$ cat config.mk
export PLATFORM = ihp-sg13g2
export DESIGN_NAME = reg_writeback
export DESIGN_NICKNAME = d
export VERILOG_FILES = /design/src/rtl/reg_writeback.sv
export SDC_FILE = /design/constraint.sdc
export NUM_CORES = 1
export LEC_CHECK = 0
export ABC_AREA = 0
export ABC_CLOCK_PERIOD_IN_PS = 1900
export BUFFER_PORTS_ARGS = -buffer_cell sg13g2_buf_4
export CORE_ASPECT_RATIO = 2
export CORE_MARGIN = 22
export CORE_UTILIZATION = 55
export CTS_CLUSTER_DIAMETER = 50
export CTS_CLUSTER_SIZE = 4
export DETAILED_ROUTE_END_ITERATION = 6
export PLACE_DENSITY = 0.84
export SLEW_MARGIN = 30
export SYNTH_ARGS = -nofsm -noshare
export SYNTH_HDL_FRONTEND = slang
export SYNTH_SLANG_ARGS = --single-unit
$ cat constraint.sdc
create_clock -name iClk -period 1.9 [get_ports iClk]
set_clock_uncertainty 0.2 [all_clocks]
set_input_delay 0.19 -clock iClk [delete_from_list [all_inputs] [get_ports iClk]]
set_output_delay 0.19 -clock iClk [all_outputs]
set_load 0.01 [all_outputs]
$ cat src/rtl/reg_writeback.sv
// Write-back queue feeding the register file write port, with read-after-write hazard flags.
// Optional forwarding outputs are enabled with REG_WRITEBACK_FWD_EN.
module reg_writeback #(
  parameter int DEPTH = 4,
  parameter int AW    = 5,
  parameter int DW    = 32
) (
  input  logic                       iClk,
  input  logic                       nRst,
  input  logic                       iAluValid,
  output logic                       oAluReady,
  input  logic [AW-1:0]              iAluAddr,
  input  logic [DW-1:0]              iAluData,
  input  logic                       iLdValid,
  output logic                       oLdReady,
  input  logic [AW-1:0]              iLdAddr,
  input  logic [DW-1:0]              iLdData,
  input  logic                       iStall,
  output logic                       oWrite,
  output logic [AW-1:0]              oAddrC,
  output logic [DW-1:0]              oRegC,
  input  logic [AW-1:0]              iAddrA,
  input  logic [AW-1:0]              iAddrB,
  output logic                       oHazA,
  output logic                       oHazB,
`ifdef REG_WRITEBACK_FWD_EN
  output logic                       oFwdA,
  output logic                       oFwdB,
  output logic [DW-1:0]              oFwdDataA,
  output logic [DW-1:0]              oFwdDataB,
`endif
  output logic [$clog2(DEPTH+1)-1:0] oCount
);

  localparam int CW = $clog2(DEPTH + 1);
  localparam int PW = $clog2(DEPTH);

  logic [AW-1:0] addr_q [DEPTH];
  logic [DW-1:0] data_q [DEPTH];
  logic [PW-1:0] head, tail;
  logic          space, acc_ld, acc_alu, push, pop;
  logic [AW-1:0] push_addr;
  logic [DW-1:0] push_data;

  assign space     = (oCount < CW'(DEPTH));
  assign oLdReady  = space;
  assign oAluReady = space && !iLdValid;
  assign acc_ld    = iLdValid && space;
  assign acc_alu   = iAluValid && oAluReady;
  assign push_addr = acc_ld ? iLdAddr : iAluAddr;
  assign push_data = acc_ld ? iLdData : iAluData;
  // Results to r0 finish their handshake but never occupy a slot.
  assign push      = (acc_ld || acc_alu) && (push_addr != '0);
  assign pop       = (oCount != '0) && !iStall;

  always_ff @(posedge iClk) begin
    if (push) begin
      addr_q[tail] <= push_addr;
      data_q[tail] <= push_data;
    end
  end

  always_ff @(posedge iClk or negedge nRst) begin
    if (!nRst) begin
      head   <= '0;
      tail   <= '0;
      oCount <= '0;
      oWrite <= 1'b0;
      oAddrC <= '0;
      oRegC  <= '0;
    end else begin
      if (push) tail <= tail + 1'b1;
      if (pop)  head <= head + 1'b1;
      case ({push, pop})
        2'b10:   oCount <= oCount + 1'b1;
        2'b01:   oCount <= oCount - 1'b1;
        default: oCount <= oCount;
      endcase
      oWrite <= pop;
      if (pop) begin
        oAddrC <= addr_q[head];
        oRegC  <= data_q[head];
      end
    end
  end

  // Scan oldest (output register) to youngest so the last match wins for forwarding.
  logic          hit_a, hit_b;
  logic [DW-1:0] fwd_data_a, fwd_data_b;
  logic [PW-1:0] idx;

  always_comb begin
    hit_a      = 1'b0;
    hit_b      = 1'b0;
    fwd_data_a = '0;
    fwd_data_b = '0;
    idx        = '0;
    if (oWrite && oAddrC == iAddrA) begin
      hit_a      = 1'b1;
      fwd_data_a = oRegC;
    end
    if (oWrite && oAddrC == iAddrB) begin
      hit_b      = 1'b1;
      fwd_data_b = oRegC;
    end
    for (int i = 0; i < DEPTH; i++) begin
      idx = head + PW'(i);
      if (CW'(i) < oCount) begin
        if (addr_q[idx] == iAddrA) begin
          hit_a      = 1'b1;
          fwd_data_a = data_q[idx];
        end
        if (addr_q[idx] == iAddrB) begin
          hit_b      = 1'b1;
          fwd_data_b = data_q[idx];
        end
      end
    end
    if (iAddrA == '0) hit_a = 1'b0;
    if (iAddrB == '0) hit_b = 1'b0;
  end

`ifdef REG_WRITEBACK_FWD_EN
  assign oFwdA     = hit_a;
  assign oFwdB     = hit_b;
  assign oFwdDataA = fwd_data_a;
  assign oFwdDataB = fwd_data_b;
  assign oHazA     = hit_a && !oFwdA;
  assign oHazB     = hit_b && !oFwdB;
`else
  assign oHazA     = hit_a;
  assign oHazB     = hit_b;
  logic unused_fwd;
  assign unused_fwd = ^{fwd_data_a, fwd_data_b};
`endif

endmodule

==> impl_metrics.toml, run 1 <==
[route]
wl_per_cell_um = 32.4
dr.pass1.iters = 4
ant_nets = 0
vias = 6277
viasPerCell = 5.87
drt_iter0_drc = 313
routed_wirelength_um = 34700
drc = 0

[floorplan]
die_y_um = 297
initial_core_util_pct = 55.8
ioPinCount = 134
core_area_mm2 = 0.0315
rows = 66
die_area_mm2 = 0.0506
tap_cells = 0
die_w_um = 170

[timing]
worst_hold_slack_ns = 0.0350
layout_setup_ws_ns = -0.242
rsz0062_at_grt = "true"
period_minus_slack_ns = 2.14
slew_viol_final = 0
drv_fanout = 1
finalCritPeriodShare_pct = 113
fin_setup_tns_ns = -0.438
slew_headroom_pct = 85.0
setup_viol = 2
finalHoldViolCount = 0
tightest_slew_ns = 0.376
max_freq_mhz = 467

[cts]
path_clk_slew_ns = 0.03
clockRootBuffer = "buf_8"
cts_buffers = 49
clkSinkCount = 193
worstSkewPairLatency_ns = 0.37
ctsHtreeMaxLevel = 5
clock_path_buffers = 3
cts_tree = "built"

[yosys]
synth.area.top_cells = "dfrbpq_1 (54%), mux2_1 (23%), mux4_1 (11%)"
yosys_warnings = 1
synth_top_area_share_pct = 53.8
yosysUniqueCellTypes = 30
syn_avg_cell_area_um2 = 27.9
seq_area_frac_synth_pct = 53.8
ys_seq_elements = 193
syn_area_mm2 = 0.0176
syn_inst = 630
yosys.area.top_type = "dfrbpq_1"
ys.flop_type = "dfrbpq_1"

[setup_path]
crit_chain = "buf_2 > mux4_1 > buf_1 > xnor2_1 > nand4_1 > nor3_2 > nor3_2 > a22oi_1 > buf_4"
start_kind = "flip-flop"
cp_max_fo = 4
rrSetupSlack_ns = 0.10
worstSetupEndpointType = "output pin"
crit_required_ns = 1.51
critPathKind = "flip-flop to output pin"
r2r-end = "data_q[1][4]"
cp_common_cell = "nor3_2"
reg2reg_depth = 9
crit_slowest_cell = "mux4_1"
crit_family = "buffers and inverters"
r2r_start = "oCount[2]"
crit_path_max_incr_delay_ns = 0.29
path_buf_inv = 3
cp.arrival_ns = 1.75

[layout]
layout_commonest_cell = "mux2_1"
mostFrequentLayoutCells = "mux2_1 (218), dfrbpq_1 (191), tiehi (148)"
post-route-util_pct = 74.3
nFillCells = 1144
nets = 1159
num_antenna_cells = 0
syn_to_final_growth_pct = 33.3
drive_above_1_share_pct = 22.0

[global_routing]
gr-total-overflow = 0
track_usage_pct = 9.35
grt_max_degree = 17
grt_pass1_wl_um = 52400
grt_pass1_vias = 6849
antenna_found_initial = 0

[min_path]
hold_start = "iAluData[25]"
holdPathEnd = "data_q[1][25]"
whs_path_depth = 3
hp-class = "primary input to flip-flop"

[job]
cap_violations = 0

[place]
finalWeightedCongestion = 0.532
portBuffers = 133
dp_hpwl_um = 25200

[power_and_ir_drop]
ir_drop_mv = 13.1
total_power_w = 0.0194
p_per_area_mw_per_mm2 = 828
power.leakage_nw = 741

[status]
status = "finished with violations"
violations = "fanout limit, setup timing"
==> cells by family after synthesis <==
logic type / count (synthesis) / share of synthesized area [%]
AND/OR/NAND/NOR: 43 / 2.46
flip-flops: 193 / 53.8
multiplexers: 275 / 34.4
other: 1 / 0.0413
AO/OA/AOI/OAI: 10 / 0.578
buffers and inverters: 53 / 4.19
XOR/XNOR: 55 / 4.54
==> tightest hold or removal path, delay by kind of cell <==
kind                   cells  cell delay (ns)
buffers and inverters      1             0.06
muxes                      2             0.29
==> metrics by stage <==
step	area (µm²)	setup slack [ns]	std cells
2_1_floorplan	18600	0.261	777
3_3_place_gp	20600	0.000142	939
3_5_place_dp	20600	-0.0116	939
4_1_cts	23400	-0.233	1065
5_1_grt	23400	-0.341	1069
6_report	23400	-0.242	1069
==> report_power, final <==
part	internal (W)	switching [W]	total [W]
Clock	0.00250	0.00123	0.00373
Combinational	0.00406	0.00237	0.00643
Sequential	0.00834	0.000902	0.00924
Total	0.0149	0.00450	0.0194
==> Yosys cell counts (6+ instances only) <==
master / number
buf_8: 16
buf_1: 20
nor4_1: 6
nor2_1: 6
xnor2_1: 37
dfrbpq_1: 193
xor2_1: 18
mux4_1: 52
nor3_1: 9
mux2_1: 218
nand4_1: 7
buf_2: 9
==> routing by layer <==
layer	track usage (%)	vias up	wire length [µm]	share of wire, %
Metal5	0	-	4	0.012
Metal3	12.7	133	13200	38
Metal2	26.0	2859	20400	59
Metal4	0.167	2	1010	2.9
Metal1	-	3283	-	-
==> how the worst max path moves through the flow <==
stage               startpoint            end  slack, ns  depth (start not counted)
CTS                    head[0]          oHazA      -0.23                          9
floorplan              head[0]          oHazA       0.26                          8
finish                 head[0]          oHazA      -0.24                          9
global placement      iLdValid  data_q[0][10]     0.0001                          8
detailed placement    iLdValid  data_q[0][26]      -0.01                          8
global route           head[0]          oHazA      -0.34                          9
==> sequential cells by signal, indices dropped and copies added, names as in the netlist <==
name,count
data_q,128
oRegC,32
addr_q,20
oAddrC,5
oCount,3
head,2
tail,2
oWrite,1
==> final cells by class <==
| type | instances | area (µm²) | area share [%] |
|---|---|---|---|
| clock inverters | 1 | 5.44 | 0.0232 |
| flip-flops and latches | 193 | 9460 | 40.4 |
| repair buffers | 290 | 3950 | 16.9 |
| inverters | 5 | 27.2 | 0.116 |
| clock buffers | 49 | 1500 | 6.42 |
| multi-input cells | 383 | 7400 | 31.6 |
| tie cells | 148 | 1070 | 4.59 |
==> what timing repair did <==
action	CTS	global route
setup buffers	10	3
resized for setup	16	2
hold endpoints to repair	121	1
pin swaps	16	11
endpoints found under the setup margin	2	19
hold buffers	66	1
Power figures use the tool's default switching activity.
==> inputs of run 2 (changes only) <==
--- a/config.mk
+++ b/config.mk
@@ -15,6 +15,7 @@
 export CTS_CLUSTER_SIZE = 4
 export DETAILED_ROUTE_END_ITERATION = 6
 export PLACE_DENSITY = 0.84
+export RECOVER_POWER = 100
 export SLEW_MARGIN = 30
 export SYNTH_ARGS = -nofsm -noshare
 export SYNTH_HDL_FRONTEND = slang
==> run 2 against run 1 <==
- the flow still finishes with violations (fanout limit, setup timing)
- register-to-register slack got worse by 0.26 ns
- design area down 0.94%
- count of clock-buffer cells in the layout unchanged
- combinational power down 3.3%
- setup slack improved by 0.018 ns
- power is 1.2% lower
- first-iteration DRC count up 27%
- utilization decreased by 0.70 points
==> impl_metrics.toml, run 2 (synthesis gave the netlist of run 1 again) <==
[route]
vias = 6235
routed-wl-metal3_um = 13300
wl_per_cell_um = 32.4
viasPerCell = 5.83
drc = 0
ant_nets = 0
routed_wirelength_um = 34600
dr.pass1.iters = 4
wl_metal4_um = 1130
wl_metal2_um = 20200
drt_iter0_drc = 397

[timing]
max_freq_mhz = 471
tightest_slew_ns = 0.403
finalCritPeriodShare_pct = 112
rsz0062_at_grt = "true"
fin_setup_tns_ns = -2.53
layout_setup_ws_ns = -0.224
period_minus_slack_ns = 2.12
slew_headroom_pct = 83.9
slew_viol_final = 0
finalHoldViolCount = 0
drv_fanout = 1
setup_viol = 46

[layout]
top_register = "data_q"
final_area_mm2 = 0.0232
layout_commonest_cell = "mux2_1"
finalNonFillerCells = 1069
largest_reg_flops = 128
mostFrequentLayoutCells = "mux2_1 (218), dfrbpq_1 (191), tiehi (148)"
reg_top3 = "data_q: 128 flops, oRegC: 32 flops, addr_q: 20 flops"
nets = 1159
drive_above_1_share_pct = 17.3
syn_to_final_growth_pct = 32.0
num_antenna_cells = 0

[job]
cap_violations = 0

[cts]
worstSkewPairLatency_ns = 0.37
path_clk_slew_ns = 0.03
clock_path_buffers = 3
cts_buffers = 49
ctsHtreeMaxLevel = 5
clockRootBuffer = "buf_8"
clkSinkCount = 193
cts_tree = "built"

[place]
dp_cells = 939
portBuffers = 133
postPlaceCellArea_mm2 = 0.0206
pre_cts_ws_ns = -0.0116
finalWeightedCongestion = 0.532
dp_hpwl_um = 25200

[setup_path]
r2r-end = "oRegC[2]"
cp.arrival_ns = 1.73
start_kind = "flip-flop"
rrSetupSlack_ns = -0.16
crit_required_ns = 1.51
worstSetupEndpointType = "output pin"
reg2reg_depth = 6
r2r_start = "head[0]"
critPathKind = "flip-flop to output pin"
cp_max_fo = 4

[min_path]
whs_path_depth = 3
holdPathEnd = "data_q[1][25]"
hold_start = "iAluData[25]"
hp-class = "primary input to flip-flop"

[power_and_ir_drop]
p_per_area_mw_per_mm2 = 826
ir_drop_mv = 13.1
power.leakage_nw = 743

[floorplan]
tap_cells = 0
ioPinCount = 134
rows = 66
die_w_um = 170
die_area_mm2 = 0.0506
die_y_um = 297
initial_core_util_pct = 55.8
core_area_mm2 = 0.0315

[global_routing]
track_usage_pct = 9.35
grt_pass1_wl_um = 52400
antenna_found_initial = 0
grt_pass1_vias = 6849
gr-total-overflow = 0
grt_max_degree = 17

[status]
status = "finished with violations"
violations = "fanout limit, setup timing"
## run 2: cell types whose count changed in the layout (fill, tap and decap cells not counted)
cell           delta
dlygate4sd2_1    +16
buf_1            +32
a21oi_1           +1
nor2b_1           +1
buf_2             -4
nor2b_2           -1
buf_4            -44
a21oi_2           -1
## run 2: power breakdown
part	total, W	switching, W	internal [W]
Combinational	0.00622	0.00235	0.00387
Clock	0.00373	0.00123	0.00250
Sequential	0.00921	0.000876	0.00834
## run 2: critical path: stages (launching register included)
cell	delay, ns
dfrbpq_2	0.22
buf_2	0.15
mux4_1	0.28
buf_1	0.09
xnor2_1	0.07
nand4_1	0.14
nor3_2	0.13
nor3_2	0.06
a22oi_1	0.10
buf_4	0.13
## run 2: per-stage QoR
stage / utilization (%) / power [W] / hold slack, ns
floorplan: - / 0.0135 / 0.0870
finish: 73.6 / 0.0192 / 0.0333
global placement: 65.4 / 0.0152 / 0.108
global route: 73.6 / 0.0199 / 0.0180
CTS: 74.1 / 0.0194 / 0.000495
detailed placement: 65.4 / 0.0153 / 0.109
## run 2: worst max-delay path by stage
stage	from	to	slack (ns)
2_1_floorplan	head[0]	oHazA	0.26
3_3_place_gp	iLdValid	data_q[0][10]	0.0001
3_5_place_dp	iLdValid	data_q[0][26]	-0.01
4_1_cts	head[0]	oHazA	-0.23
5_1_grt	head[0]	oHazA	-0.34
6_report	head[0]	oHazA	-0.22
## run 2: area by class of cell
cell class                 count  area, µm²
clock buffer                  49       1500
clock inverter                 1       5.44
fill                        1171       8300
inverter                       5       27.2
multi-input combinational    383       7390
sequential                   193       9460
tie                          148       1070
timing repair buffer         290       3740
## run 2: metal layers
metal / global-route usage [%] / share of wire, % / up-vias
Metal2: 26.0 / 58 / 2853
Metal4: 0.167 / 3.3 / 2
Metal1: - / - / 3278
Metal3: 12.7 / 38 / 102
Metal5: 0 / 0.012 / -
## run 2: timing repair
| item | 4_1_cts | 5_1_grt |
|---|---|---|
| hold buffers | 66 | 1 |
| setup endpoints to repair | 2 | 19 |
| setup buffers | 10 | 3 |
| resized for setup | 16 | 2 |
| pin swaps | 16 | 11 |
| endpoints found under the hold margin | 121 | 1 |
